### src/rtl/multiport_frontend_pkg.sv
// Shared types and helpers for the multi-port memory request frontend.
package multiport_frontend_pkg;

  // Upper bound on the port count; index-based lookups use vectors padded to this width.
  localparam int MAX_PORTS = 8;
  localparam int IDX_W     = 3;

  typedef enum logic [1:0] {
    IDLE = 2'd0,
    BUSY = 2'd1,
    HOLD = 2'd2
  } state_e;

  // Returns the position of the set bit in a one-hot vector; 0 if none is set.
  function automatic logic [IDX_W-1:0] onehot_to_index(input logic [MAX_PORTS-1:0] onehot);
    logic [IDX_W-1:0] idx;
    idx = '0;
    for (int i = 0; i < MAX_PORTS; i++) begin
      if (onehot[i]) idx = IDX_W'(i);
    end
    return idx;
  endfunction

endpackage

### src/rtl/multiport_frontend_rr_arbiter.sv
// Combinational winner search: fixed priority from port 0, or round-robin
// starting at the pointer and wrapping modulo N.
module rr_arbiter
  import multiport_frontend_pkg::*;
#(
  parameter int N       = 4,
  parameter bit RR_MODE = 1'b0
) (
  input  logic [N-1:0]     req,
  input  logic [IDX_W-1:0] pointer,
  output logic [N-1:0]     grant,
  output logic [IDX_W-1:0] winner
);

  logic [MAX_PORTS-1:0] req_ext;
  logic [IDX_W-1:0]     start;
  logic [IDX_W:0]       cand;
  logic                 found;

  assign req_ext = MAX_PORTS'(req);
  assign start   = RR_MODE ? pointer : '0;

  // Walk the ports from the start position and take the first requester.
  always_comb begin
    winner = '0;
    found  = 1'b0;
    cand   = '0;
    for (int k = 0; k < N; k++) begin
      cand = {1'b0, start} + (IDX_W+1)'(k);
      if (cand >= (IDX_W+1)'(N)) cand = cand - (IDX_W+1)'(N);
      if (!found && req_ext[cand[IDX_W-1:0]]) begin
        found  = 1'b1;
        winner = cand[IDX_W-1:0];
      end
    end
  end

  assign grant = (|req) ? (N'(1) << winner) : '0;

endmodule

### src/rtl/multiport_frontend.sv
// N-port request arbiter in front of a single-command memory controller.
// States:
//   IDLE | no grant; arbitrate and latch the winner's command
//   BUSY | command presented to the controller, handshakes routed to grantee
//   HOLD | locked grant kept between ops; only the grantee can issue next
module multiport_frontend
  import multiport_frontend_pkg::*;
#(
  parameter int NUM_PORTS = 4,
  parameter int ADDR_W    = 23,
  parameter int DATA_W    = 16,
  parameter bit RR_MODE   = 1'b0
) (
  input  logic                        clk,
  input  logic                        reset,
  input  logic [NUM_PORTS*ADDR_W-1:0] port_addr,
  input  logic [NUM_PORTS*DATA_W-1:0] port_data_wr,
  input  logic [NUM_PORTS-1:0]        port_wr,
  input  logic [NUM_PORTS-1:0]        port_rd,
  input  logic [NUM_PORTS-1:0]        port_burst,
  input  logic [NUM_PORTS-1:0]        port_lock,
  output logic [NUM_PORTS-1:0]        port_grant,
  output logic [NUM_PORTS-1:0]        port_op_begun,
  output logic [NUM_PORTS-1:0]        port_data_ok,
  output logic [NUM_PORTS-1:0]        port_op_finished,
  output logic [NUM_PORTS-1:0]        port_stall,
  input  logic                        op_begun,
  input  logic                        data_ok,
  input  logic                        op_finished,
  output logic [ADDR_W-1:0]           app_addr,
  output logic [DATA_W-1:0]           app_data_out,
  output logic                        app_wr,
  output logic                        app_rd,
  output logic                        app_burst
);

  state_e                 state_q, state_d;
  logic [NUM_PORTS-1:0]   grant_q, grant_d;
  logic [IDX_W-1:0]       ptr_q, ptr_d;
  logic [ADDR_W-1:0]      app_addr_q, app_addr_d;
  logic [DATA_W-1:0]      app_data_q, app_data_d;
  logic                   app_wr_q, app_wr_d;
  logic                   app_rd_q, app_rd_d;
  logic                   app_burst_q, app_burst_d;

  logic [NUM_PORTS-1:0]   req, arb_grant, latch_oh;
  logic [IDX_W-1:0]       arb_winner, win, sel;
  logic                   load, busy;
  logic [MAX_PORTS-1:0]   req_ext, lock_ext, wr_ext, rd_ext, burst_ext;
  logic [ADDR_W-1:0]      addr_arr [MAX_PORTS];
  logic [DATA_W-1:0]      data_arr [MAX_PORTS];

  assign req       = port_wr | port_rd;
  assign req_ext   = MAX_PORTS'(req);
  assign lock_ext  = MAX_PORTS'(port_lock);
  assign wr_ext    = MAX_PORTS'(port_wr);
  assign rd_ext    = MAX_PORTS'(port_rd);
  assign burst_ext = MAX_PORTS'(port_burst);

  // Unpack per-port address/data into fixed-size arrays so a 3-bit index selects exactly.
  for (genvar g = 0; g < MAX_PORTS; g++) begin : g_unpack
    if (g < NUM_PORTS) begin : g_used
      assign addr_arr[g] = port_addr[g*ADDR_W +: ADDR_W];
      assign data_arr[g] = port_data_wr[g*DATA_W +: DATA_W];
    end else begin : g_pad
      assign addr_arr[g] = '0;
      assign data_arr[g] = '0;
    end
  end

  rr_arbiter #(
    .N       (NUM_PORTS),
    .RR_MODE (RR_MODE)
  ) u_arb (
    .req     (req),
    .pointer (ptr_q),
    .grant   (arb_grant),
    .winner  (arb_winner)
  );

  assign win = onehot_to_index(MAX_PORTS'(grant_q));

  // Next-state, grant, pointer and command-register update.
  always_comb begin
    state_d     = state_q;
    grant_d     = grant_q;
    ptr_d       = ptr_q;
    app_addr_d  = app_addr_q;
    app_data_d  = app_data_q;
    app_wr_d    = app_wr_q;
    app_rd_d    = app_rd_q;
    app_burst_d = app_burst_q;
    load        = 1'b0;
    sel         = win;
    case (state_q)
      IDLE: begin
        if (|req) begin
          load    = 1'b1;
          sel     = arb_winner;
          grant_d = arb_grant;
          state_d = BUSY;
        end
      end
      BUSY: begin
        if (op_finished) begin
          app_wr_d    = 1'b0;
          app_rd_d    = 1'b0;
          app_burst_d = 1'b0;
          ptr_d       = (win == IDX_W'(NUM_PORTS-1)) ? '0 : win + IDX_W'(1);
          if (lock_ext[win]) begin
            state_d = HOLD;
          end else begin
            grant_d = '0;
            state_d = IDLE;
          end
        end
      end
      HOLD: begin
        if (req_ext[win]) begin
          load    = 1'b1;
          state_d = BUSY;
        end else if (!lock_ext[win]) begin
          grant_d = '0;
          state_d = IDLE;
        end
      end
      default: begin
        grant_d = '0;
        state_d = IDLE;
      end
    endcase
    if (load) begin
      app_addr_d  = addr_arr[sel];
      app_data_d  = data_arr[sel];
      app_wr_d    = wr_ext[sel];
      app_rd_d    = rd_ext[sel];
      app_burst_d = burst_ext[sel];
    end
  end

  // State and command registers; reset abandons any in-flight op.
  always_ff @(posedge clk or posedge reset) begin
    if (reset) begin
      state_q     <= IDLE;
      grant_q     <= '0;
      ptr_q       <= '0;
      app_addr_q  <= '0;
      app_data_q  <= '0;
      app_wr_q    <= 1'b0;
      app_rd_q    <= 1'b0;
      app_burst_q <= 1'b0;
    end else begin
      state_q     <= state_d;
      grant_q     <= grant_d;
      ptr_q       <= ptr_d;
      app_addr_q  <= app_addr_d;
      app_data_q  <= app_data_d;
      app_wr_q    <= app_wr_d;
      app_rd_q    <= app_rd_d;
      app_burst_q <= app_burst_d;
    end
  end

  // A port is only released from stall in the cycle its command is latched.
  // Nothing is accepted while reset is held, but the stall outputs are forced low then.
  assign latch_oh = load ? grant_d : '0;
  assign busy     = (state_q == BUSY);

  assign port_grant       = grant_q;
  assign port_op_begun    = (busy && op_begun)    ? grant_q : '0;
  assign port_data_ok     = (busy && data_ok)     ? grant_q : '0;
  assign port_op_finished = (busy && op_finished) ? grant_q : '0;
  assign port_stall       = reset ? '0 : (req & ~latch_oh);

  assign app_addr     = app_addr_q;
  assign app_data_out = app_data_q;
  assign app_wr       = app_wr_q;
  assign app_rd       = app_rd_q;
  assign app_burst    = app_burst_q;

endmodule

### config.mk
export PLATFORM = asap7
export DESIGN_NAME = multiport_frontend
export DESIGN_NICKNAME = d
export VERILOG_FILES = /design/src/rtl/multiport_frontend_pkg.sv /design/src/rtl/multiport_frontend_rr_arbiter.sv /design/src/rtl/multiport_frontend.sv
export SDC_FILE = /design/constraint.sdc
export NUM_CORES = 1
export LEC_CHECK = 0
export ABC_AREA = 1
export BUFFER_PORTS_ARGS = -buffer_cell BUFx2_ASAP7_75t_R
export CAP_MARGIN = 15
export CORE_UTILIZATION = 25
export CORNER = BC
export CTS_CLUSTER_DIAMETER = 15
export DETAILED_ROUTE_END_ITERATION = 8
export PLACE_DENSITY = 0.51
export SLEW_MARGIN = 5
export SYNTH_ARGS = -nofsm -noshare
export SYNTH_HDL_FRONTEND = slang
export SYNTH_HIERARCHICAL = 1
export SYNTH_MINIMUM_KEEP_SIZE = 0
export SYNTH_SLANG_ARGS = --single-unit
### constraint.sdc
# times in ps, capacitances in fF
create_clock -name clk -period 310 [get_ports clk]
set_clock_uncertainty 10 [all_clocks]
set_input_delay 62 -clock clk [delete_from_list [all_inputs] [get_ports clk]]
set_output_delay 62 -clock clk [all_outputs]
set_load 5 [all_outputs]
After elaboration in Yosys (flattened, before gate mapping). Cells that the tools add are included.

Input port bits: 177. Flip-flop bits (word level): 48. Logic and storage cells: 86.

Equality and inequality tests: 5. $lt $le $gt $ge: 3. Bitwise logic cells: 4. Shift-type cells: 1. Reduce and logical (&&, ||, !) cells: 15. Mux-type cells: 51.

Operators with widths (number): $bmux 23 s3 (1); $bmux 16 s3 (1); $mux 23 (2); $mux 4 (9); $mux 16 (2); $mux 1 (17); $bmux 1 s3 (5); $mux 2 (7); $mux 3 (4); $pmux 4 s3 (1); $lt 3x4->1 const B (2); $logic_and 1x1->1 (6); $pmux 2 s3 (1); $and 4x4->4 (1); $ge 4x4->1 const B (1); $ne 2x2->1 const B (2); $not 3->4 (1); $not 4->4 (1); $or 4x4->4 (1); $reduce_bool 2->1 (2); $reduce_or 4->1 (1); $shl 1x2->4 const A (1); $logic_not 1->1 (3); $ne 3x3->1 const B (1); other kinds (6) (6).

Logic depth before layout (Yosys ltp). Gate-level depths: netlist (run 1).

Word-level depth: 18. Mapped depth: 13.

Modules after synthesis. The synthesis (run 1) kept the hierarchy.

Modules (own cells, without submodules): multiport_frontend (cells each 677, times used 1, area an instance 75.816 um^2, seq. area each 18.954 um^2); rr_arbiter (cells each 14, times used 1, area an instance 1.254 um^2, seq. area each 0.000 um^2).

Least setup slack after synthesis (run 1). No wires, ideal clock.

Path type: input port to output port. Start: in reset. End: out port_stall[0]. Setup slack: 7.5 ps. Arrival: 230.5 ps. Required time: 238.0 ps. Buffers on the path: 0. Stages: 3. Cell sequence: INVx1 -> NAND2x1 -> AOI21x1.

Word-level cells in the longest chain between the ends: 1.

Ends and longest elaborated chain: start, declared (line multiport_frontend.sv:15) `input logic reset,`; $mux 4 (line multiport_frontend.sv:173) `assign port_stall = reset ? '0 : (req & ~latch_oh);`; end, declared (line multiport_frontend.sv:26) `output logic [NUM_PORTS-1:0] port_stall,`.

No other way between the ends.

Worst setup path after layout (run 1).
Start: reg grant_q[3], in the netlist port_grant[3]. End: out port_stall[0].

Word-level cells in the longest chain between the ends: 10.

Ends and longest elaborated chain: start, declared (line multiport_frontend.sv:38) `logic [NUM_PORTS-1:0] grant_q, grant_d;`; start signal, assigned (line multiport_frontend.sv:154) `grant_q <= grant_d;`; $mux 3 * (line multiport_frontend_pkg.sv:19) `if (onehot[i]) idx = IDX_W'(i);`; $bmux 1 s3 (line multiport_frontend.sv:110, multiport_frontend.sv:122); $mux 1 (implied by the code) (line multiport_frontend.sv:110, multiport_frontend.sv:122); $mux 4 (line multiport_frontend.sv:110, multiport_frontend.sv:122); $mux 4, on equally long branches (line multiport_frontend.sv:119, multiport_frontend.sv:105); $pmux 4 s3 * (line multiport_frontend.sv:95) `case (state_q)`; named net grant_d[0] (line multiport_frontend.sv:38); $mux 4 * (line multiport_frontend.sv:166) `assign latch_oh = load ? grant_d : '0;`; $not 4->4 * (line multiport_frontend.sv:173); $and 4x4->4 * (line multiport_frontend.sv:173); $mux 4 * (line multiport_frontend.sv:173).

The timed path passes the listed nets; every way through them passes the cells marked *. The select of a mux whose other input is x is not followed.

==> results of run 1 <==
==> per-stage QoR <==
| step | hold WS (ps) | std cells |
|---|---|---|
| after floorplan | 51.6 | 729 |
| after CTS | 16.9 | 1096 |
| after global routing | 18.0 | 1103 |
| after detailed placement | 39.3 | 1072 |
| final | 20.6 | 1103 |
| after global placement | 38.9 | 1072 |
==> per-layer routing <==
metal | vias to the layer above | GRT usage
M2 | 3534 | 0.176
M5 | 0 | 0.0249
M4 | 109 | 0.0278
M1 | 2678 | -
M3 | 414 | 0.135
M6 | 0 | 0
M7 | - | 0
==> power groups by stage <==
| stage | Sequential, mW | Combinational (mW) | Clock, mW |
|---|---|---|---|
| 4_1_cts | 0.417 | 1.92 | 0.149 |
| 3_3_place_gp | 0.426 | 1.90 | 0 |
| 2_1_floorplan | 0.417 | 1.57 | 0 |
| 3_5_place_dp | 0.427 | 1.90 | 0 |
| 5_1_grt | 0.418 | 2.02 | 0.154 |
| 6_report | 0.414 | 1.92 | 0.142 |
==> flip-flops by register name, indices dropped and copies added, names as in the netlist <==
register / cells
app_wr: 1
state_q: 2
port_grant: 4
app_rd: 1
app_data_out: 16
app_addr: 23
app_burst: 1
==> final cells by class <==
cell class | instances | area, µm²
clock buffer | 8 | 0.831
timing repair buffer | 287 | 22.3
tie | 49 | 2.14
sequential | 48 | 18.2
multi-input combinational | 471 | 48.5
fill | 1552 | 200
inverter | 112 | 5.06
tap | 128 | 3.73
==> worst paths after layout <==
| path | slack [ps] | end |
|---|---|---|
| max in group asynchronous | 192 | app_addr[10] |
| worst min register to register | 39 | app_addr[3] |
| min in group clk | 29 | app_addr[19] |
| worst max register to register | 33 | app_addr[15] |
| worst min-delay path | 21 | port_grant[3] |
| worst max-delay path | -0.9 | port_stall[0] |
==> what timing repair did <==
| item | 4_1_cts | 5_1_grt |
|---|---|---|
| endpoints found under the setup margin | 4 | 4 |
| gates resized for setup | 9 | 2 |
| setup buffers | 16 | 7 |
| pin swaps | 14 | 9 |
==> results.sh, run 1 <==
export IMPL_slowest_delay_ps=53
export IMPL_rr_worst_depth=11
export IMPL_hold_class="in -> async"
export IMPL_slowest_stage="DFFASRHQNx1"
export IMPL_hold_violations=0
export IMPL_setup_ws_ps=-0.903
export IMPL_place_congestion=0.549
export IMPL_leakagePower_nw=58.3
export IMPL_pre_cts_slack_ps=7.94
export IMPL_final_common_cell="BUFx2"
export IMPL_clock_path_buffers=2
export IMPL_p_sw_mw=1.35
export IMPL_slew_headroom=0.541
export IMPL_status="finished with violations"
export IMPL_cts_tree="built"
export IMPL_nets=1151
export IMPL_num_vias=6735
export IMPL_io_pins=239
export IMPL_track_usage=0.0743
export IMPL_ys_warnings_count=33
export IMPL_drt_iter0_drc=51
export IMPL_clock_power_share=0.057
export IMPL_overflow=0
export IMPL_worstSetupStartpointType="flop"
export IMPL_core_um2=300
export IMPL_timing_rr_start="port_grant[2]"
export IMPL_antenna_left=0
export IMPL_ir_worst_vdd_mv=8.09
export IMPL_dieWidth_um=19.4
export IMPL_clk_pin_slew_ps=20
export IMPL_fin_area_um2=101
export IMPL_die_h_um=19.4
export IMPL_numClockSinks=48
export IMPL_fin_crit_ps=311
export IMPL_p_seq_frac=0.167
export IMPL_finalWirelength_um=2330
export IMPL_slew_viol_final=0
export IMPL_first_pass_iters=4
export IMPL_swShare=0.545
export IMPL_numCtsBuffers=5
export IMPL_ctsHoldBuffers=0
export IMPL_area_delta_synth_final_pct=32.9
export IMPL_worst_pin_slew_ps=147
export IMPL_cp_top_family="compound AO/OA/AOI/OAI gates"
export IMPL_drc=0
export IMPL_cap_violations=0
export IMPL_antenna_cells=0
export IMPL_required_ps=238
export IMPL_fin_util=0.335
export IMPL_cp_arrival_ps=239
export IMPL_setup_violations=2
export IMPL_insertion_delay_ps=45
export IMPL_syn_cell_area_um2=75.8
export IMPL_combPwrFrac=0.776
export IMPL_die_area_um2=377
export IMPL_critPathBufInv=3
export IMPL_wl_m2_um=973
export IMPL_hpwlAfterDp_um=1780
export IMPL_grt_max_degree=47
export IMPL_highest_layer="M5"
export IMPL_fmaxAchievable_mhz=3220
export IMPL_crit_chain="BUFx3 -> BUFx3 -> OAI21x1 -> OAI21x1 -> AND2x2 -> AOI21x1 -> NOR2x1 -> AOI21x1 -> AOI21x1 -> BUFx3"
export IMPL_io_buffers=238
export IMPL_wire_per_inst_um=2.11
export IMPL_dpl_instance_area_um2=97.6
export IMPL_final_layout_size_suffix_gt1_frac=0.414
export IMPL_worstSetupPathDepth=10
export IMPL_violations="setup timing"
export IMPL_rsz0062_at_grt="yes"
export IMPL_wl_m4_um=234
export IMPL_finalSetupTns_ps=-1.02
export IMPL_m3WireLength_um=1000
export IMPL_grt_pass1_vias=6604
export IMPL_powerDensity_nw_per_um2=24600
export IMPL_h_tree_depth=2
export IMPL_synth_avg_cell_area_um2=0.111
export IMPL_p_int_mw=1.13
export IMPL_cts_root_buf="BUFx4"
export IMPL_crit_type="reg -> out"
export IMPL_grt_pass1_wl_um=3530
export IMPL_via_per_inst=6.11
export IMPL_path_max_fanout=3
export IMPL_start_util=0.252
export IMPL_std_cell_rows=64
export IMPL_finalCritPeriodShare=1.00
export IMPL_cp_startpoint="port_grant[3]"
export IMPL_most_common_layout_cells="236 x BUFx2, 179 x OAI21x1, 106 x INVx1"
export IMPL_power_total_mw=2.48
export IMPL_synthCells=683
export IMPL_endpoint_kind="primary output"
No activity file was read; power rests on OpenSTA's default activity.
==> inputs of run 2 (changes only) <==
--- a/config.mk
+++ b/config.mk
@@ -13,6 +13,7 @@
 export CTS_CLUSTER_DIAMETER = 15
 export DETAILED_ROUTE_END_ITERATION = 8
 export PLACE_DENSITY = 0.51
+export RECOVER_POWER = 50
 export SLEW_MARGIN = 5
 export SYNTH_ARGS = -nofsm -noshare
 export SYNTH_HDL_FRONTEND = slang
==> run 2 against run 1 <==
Net effect:
- the run still ends with setup timing unresolved
- count of clock-buffer cells in the layout is the same
- sequential cell count unchanged
- global-route usage did not move
- total power barely moved
- non-clock buffer count did not move
- maximum frequency stayed put
- first-iteration DRC count unchanged
- wire length is the same
==> results.sh, run 2 (synthesis gave the netlist of run 1 again) <==
export IMPL_finalSetupTns_ps=-1.02
export IMPL_largest_reg_flops=23
export IMPL_slowest_stage="DFFASRHQNx1"
export IMPL_most_common_layout_cells="237 x BUFx2, 179 x OAI21x1, 106 x INVx1"
export IMPL_io_buffers=238
export IMPL_finalWirelength_um=2330
export IMPL_cp_top_family="compound AO/OA/AOI/OAI gates"
export IMPL_fmaxAchievable_mhz=3220
export IMPL_slowest_delay_ps=53
export IMPL_setup_violations=2
export IMPL_cp_startpoint="port_grant[3]"
export IMPL_hold_violations=0
export IMPL_track_usage=0.0743
export IMPL_powerDensity_nw_per_um2=24600
export IMPL_num_vias=6735
export IMPL_slew_headroom=0.541
export IMPL_nets=1151
export IMPL_status="finished with violations"
export IMPL_critPathBufInv=3
export IMPL_setup_ws_ps=-0.903
export IMPL_h_tree_depth=2
export IMPL_setup_worst_path_end="port_stall[0]"
export IMPL_grt_pass1_wl_um=3530
export IMPL_die_h_um=19.4
export IMPL_via_per_inst=6.11
export IMPL_drt_iter0_drc=51
export IMPL_hold_class="in -> async"
export IMPL_final_layout_size_suffix_gt1_frac=0.414
export IMPL_clock_path_buffers=2
export IMPL_final_common_cell="BUFx2"
export IMPL_r2r_end="app_addr[15]"
export IMPL_cp_arrival_ps=239
export IMPL_ir_worst_vdd_mv=8.08
export IMPL_pre_cts_slack_ps=7.94
export IMPL_hpwlAfterDp_um=1780
export IMPL_area_delta_synth_final_pct=32.9
export IMPL_std_cell_rows=64
export IMPL_insertion_delay_ps=45
export IMPL_p_seq_frac=0.167
export IMPL_dieWidth_um=19.4
export IMPL_p_sw_mw=1.35
export IMPL_wire_per_inst_um=2.11
export IMPL_timing_rr_start="port_grant[2]"
export IMPL_ctsHoldBuffers=0
export IMPL_overflow=0
export IMPL_worstSetupStartpointType="flop"
export IMPL_holdWs_ps=20.6
export IMPL_place_congestion=0.549
export IMPL_dpl_instance_area_um2=97.6
export IMPL_die_area_um2=377
export IMPL_numCtsBuffers=5
export IMPL_start_util=0.252
export IMPL_slew_viol_final=0
export IMPL_first_pass_iters=4
export IMPL_clk_pin_slew_ps=20
export IMPL_path_max_fanout=3
export IMPL_fin_area_um2=101
export IMPL_leakagePower_nw=58.2
export IMPL_rsz0062_at_grt="yes"
export IMPL_cap_violations=0
export IMPL_r2r_setup_slack_ps=33
export IMPL_worstSetupPathDepth=10
export IMPL_violations="setup timing"
export IMPL_clock_power_share=0.057
export IMPL_endpoint_kind="primary output"
export IMPL_fin_crit_ps=311
export IMPL_drc=0
export IMPL_grt_pass1_vias=6604
export IMPL_crit_type="reg -> out"
export IMPL_p_int_mw=1.13
export IMPL_antenna_left=0
export IMPL_crit_chain="BUFx3 -> BUFx3 -> OAI21x1 -> OAI21x1 -> AND2x2 -> AOI21x1 -> NOR2x1 -> AOI21x1 -> AOI21x1 -> BUFx3"
export IMPL_numClockSinks=48
export IMPL_antenna_cells=0
export IMPL_worst_pin_slew_ps=147
export IMPL_finalCritPeriodShare=1.00
export IMPL_combPwrFrac=0.776
export IMPL_grt_max_degree=47
export IMPL_cts_tree="built"
export IMPL_rr_worst_depth=11
export IMPL_cts_root_buf="BUFx4"
export IMPL_io_pins=239
export IMPL_required_ps=238
export IMPL_swShare=0.545
export IMPL_core_um2=300
-- run 2: worst min path at each step --
stage	from	end	slack, ps	cells after the start
2_1_floorplan	state_q[0]	port_grant[0]	52	2
3_3_place_gp	app_data_out[8]	app_data_out[8]	39	3
3_5_place_dp	app_addr[5]	app_addr[5]	39	3
4_1_cts	reset	port_grant[2]	17	2
5_1_grt	reset	port_grant[3]	18	2
6_report	reset	port_grant[3]	21	2
-- run 2: cell type report --
class | count | area, µm²
fillers | 1553 | 200
flip-flops and latches | 48 | 18.2
clock buffers | 8 | 0.831
inverters | 112 | 5.06
tie cells | 49 | 2.14
well taps | 128 | 3.73
repair buffers | 287 | 22.3
multi-input cells | 471 | 48.5
-- run 2: timing repair --
item / in CTS / in global routing
pin swaps: 14 / 9
cloned: 0 / 0
gates resized for setup: 9 / 2
endpoints found under the setup margin: 4 / 4
setup buffers: 16 / 7
-- run 2: per-layer routing --
layer | global-route usage | share of wire | vias to the layer above | routed length [µm]
M6 | 0 | 0 | 0 | 0
M4 | 0.0278 | 0.10 | 109 | 234
M1 | - | - | 2678 | -
M3 | 0.135 | 0.43 | 414 | 1000
M2 | 0.176 | 0.42 | 3534 | 973
M5 | 0.0249 | 0.051 | 0 | 120
M7 | 0 | 0 | - | 0
-- run 2: metrics by stage --
step	instances	power (mW)	utilization
6_report	1103	2.48	0.335
5_1_grt	1103	2.60	0.335
4_1_cts	1096	2.49	0.333
3_5_place_dp	1072	2.33	0.325
3_3_place_gp	1072	2.33	0.325
2_1_floorplan	729	1.99	-
-- run 2: power by group through the flow --
| stage | combinational [mW] | sequential (mW) | clock (mW) |
|---|---|---|---|
| 5_1_grt | 2.02 | 0.418 | 0.154 |
| 4_1_cts | 1.92 | 0.417 | 0.149 |
| 3_5_place_dp | 1.90 | 0.427 | 0 |
| 3_3_place_gp | 1.90 | 0.426 | 0 |
| 6_report | 1.92 | 0.414 | 0.142 |
| 2_1_floorplan | 1.57 | 0.417 | 0 |
==> inputs of run 3 (changes only) <==
--- a/config.mk
+++ b/config.mk
@@ -8,11 +8,13 @@
 export ABC_AREA = 1
 export BUFFER_PORTS_ARGS = -buffer_cell BUFx2_ASAP7_75t_R
 export CAP_MARGIN = 15
-export CORE_UTILIZATION = 25
+export CORE_ASPECT_RATIO = 0.5
+export CORE_UTILIZATION = 51
 export CORNER = BC
 export CTS_CLUSTER_DIAMETER = 15
 export DETAILED_ROUTE_END_ITERATION = 8
-export PLACE_DENSITY = 0.51
+export GPL_TIMING_DRIVEN = 0
+export PLACE_DENSITY = 0.86
 export RECOVER_POWER = 50
 export SLEW_MARGIN = 5
 export SYNTH_ARGS = -nofsm -noshare
==> run 3 against run 2 <==
Net effect:
- the run still ends with setup timing unresolved
- highest routed layer unchanged
- combinational power about the same
- core utilization increased by 36 points
- wire length decreased by 15%
- critical endpoint is now port_stall[1]
- worst setup slack got worse by 2.0 ps
- sequential share of layout area increased by 0.28 points
- count of clock-buffer cells in the layout decreased by 1
- critical path depth increased by 1
- non-clock buffer count increased by 10
- register-to-register slack improved by 22 ps
- global-route usage increased by 4.6 points
- maximum frequency decreased by 0.65%
- clock power about the same
- critical path type unchanged
==> results.sh, run 3 (synthesis gave the netlist of run 1 again) <==
export IMPL_status="finished with violations"
export IMPL_violations="setup timing"
export IMPL_clk_pin_slew_ps=22
export IMPL_rr_worst_depth=9
export IMPL_holdPathStages=5
export IMPL_core_um2=144
export IMPL_grt_max_degree=38
export IMPL_h_tree_depth=2
export IMPL_io_buffers=238
export IMPL_slowest_stage="DFFASRHQNx1"
export IMPL_fmaxAchievable_mhz=3200
export IMPL_slew_headroom=0.636
export IMPL_worstSetupStartpointType="flop"
export IMPL_combPwrFrac=0.774
export IMPL_area_delta_synth_final_pct=30.9
export IMPL_setup_ws_ps=-2.93
export IMPL_m4_usage=0.0340
export IMPL_path_max_fanout=4
export IMPL_start_util=0.528
export IMPL_num_vias=6855
export IMPL_largest_reg_flops=23
export IMPL_numClockSinks=48
export IMPL_cts_tree="built"
export IMPL_hold_class="in -> reg"
export IMPL_cap_violations=0
export IMPL_final_layout_size_suffix_gt1_frac=0.420
export IMPL_most_common_layout_cells="265 x BUFx2, 179 x OAI21x1, 104 x INVx1"
export IMPL_io_pins=239
export IMPL_rsz0062_at_grt="yes"
export IMPL_leakagePower_nw=57.9
export IMPL_p_sw_mw=1.34
export IMPL_drc=0
export IMPL_holdWs_ps=29.7
export IMPL_worstSetupPathDepth=11
export IMPL_cp_top_family="simple AND/OR/NAND/NOR gates"
export IMPL_hpwlAfterDp_um=1640
export IMPL_finalCritPeriodShare=1.01
export IMPL_die_h_um=10.6
export IMPL_worst_pin_slew_ps=117
export IMPL_antenna_left=0
export IMPL_slew_viol_final=0
export IMPL_numCtsBuffers=5
export IMPL_p_seq_frac=0.167
export IMPL_nets=1161
export IMPL_overflow=0
export IMPL_grt_busiest_layer="M3"
export IMPL_critPathBufInv=3
export IMPL_p_int_mw=1.13
export IMPL_insertion_delay_ps=43
export IMPL_clock_power_share=0.058
export IMPL_ctsHoldBuffers=0
export IMPL_die_area_um2=204
export IMPL_grt_pass1_wl_um=3160
export IMPL_dieWidth_um=19.2
export IMPL_crit_chain="BUFx3 -> INVx4 -> OAI21x1 -> NAND2x1 -> NAND2x1 -> NAND2x1 -> AOI21x1 -> NOR2x1 -> AOI21x1 -> AOI21x1 -> BUFx3"
export IMPL_required_ps=238
export IMPL_use_m2=0.246
export IMPL_fin_crit_ps=313
export IMPL_grt_pass1_vias=6907
export IMPL_std_cell_rows=31
export IMPL_finalWirelength_um=1980
export IMPL_power_total_mw=2.47
export IMPL_cp_arrival_ps=241
export IMPL_clock_path_buffers=2
export IMPL_place_congestion=0.600
export IMPL_drt_iter0_drc=70
export IMPL_final_common_cell="BUFx2"
export IMPL_wire_per_inst_um=1.89
export IMPL_endpoint_kind="primary output"
export IMPL_via_per_inst=6.55
export IMPL_ir_worst_vdd_mv=7.89
export IMPL_m3_usage=0.247
export IMPL_hold_violations=0
export IMPL_track_usage=0.120
export IMPL_first_pass_iters=4
export IMPL_slowest_delay_ps=41
export IMPL_powerDensity_nw_per_um2=24900
export IMPL_swShare=0.541
export IMPL_cts_root_buf="BUFx4"
export IMPL_setup_violations=2
export IMPL_antenna_cells=0
export IMPL_crit_type="reg -> out"
export IMPL_fin_util=0.691
run 3: cell count changes in the layout (fill, tap and decap cells not counted), sizes merged:
cell,change
BUF,+9
run 3: what timing repair did:
action,in CTS,in global routing
resized for setup,10,2
gates cloned,0,0
setup buffers,5,4
pin swaps,9,4
setup endpoints to repair,4,4
run 3: layout make-up:
type | count | area (µm²)
plain buffers | 49 | 4.30
repair buffers | 248 | 18.5
flip-flops and latches | 48 | 18.2
tie cells | 49 | 2.14
well taps | 62 | 1.81
clock buffers | 7 | 0.860
inverters | 112 | 5.07
fillers | 826 | 44.5
multi-input cells | 471 | 48.3
run 3: worst reg2reg max path: stages (launching register included):
cell	delay, ps
DFFASRHQNx1	60
AND2x4	22
OAI21x1	14
BUFx6f	21
OAI21x1	31
INVx3	24
BUFx4f	28
OAI21x1	12
NOR2x1	11
OAI21x1	10
run 3: final timing paths:
check | startpoint | end | slack (ps)
max in group asynchronous | reset | state_q[0] | 188
min | port_addr[44] | app_addr[21] | 30
min in group asynchronous | reset | app_data_out[1] | 32
max | port_grant[2] | port_stall[1] | -3
max reg2reg | state_q[0] | app_data_out[7] | 54
min reg2reg | app_addr[4] | app_addr[4] | 39
run 3: stage by stage:
| stage | cell area (µm²) | std cells | TNS, ps | worst slack, ps |
|---|---|---|---|---|
| floorplan | 77.9 | 729 | 0 | 12.1 |
| global placement | 97.0 | 1029 | -213 | -54.0 |
| detailed placement | 97.4 | 1030 | -11.4 | -2.30 |
| CTS | 98.8 | 1042 | -8.94 | -5.91 |
| global route | 99.2 | 1046 | -31.2 | -11.7 |
| finish | 99.2 | 1046 | -4.95 | -2.93 |
run 3: layer usage:
metal	vias to the layer above	wire length, µm
M1	2698	-
M2	3510	660
M3	454	925
M4	193	193
M5	0	199
M6	0	0
M7	-	0
run 3: power by group through the flow:
stage | clock, mW | sequential (mW) | combinational (mW)
6_report | 0.144 | 0.413 | 1.91
2_1_floorplan | 0 | 0.417 | 1.57
3_5_place_dp | 0 | 0.421 | 1.89
5_1_grt | 0.152 | 0.417 | 1.99
3_3_place_gp | 0 | 0.420 | 1.87
4_1_cts | 0.147 | 0.413 | 1.90
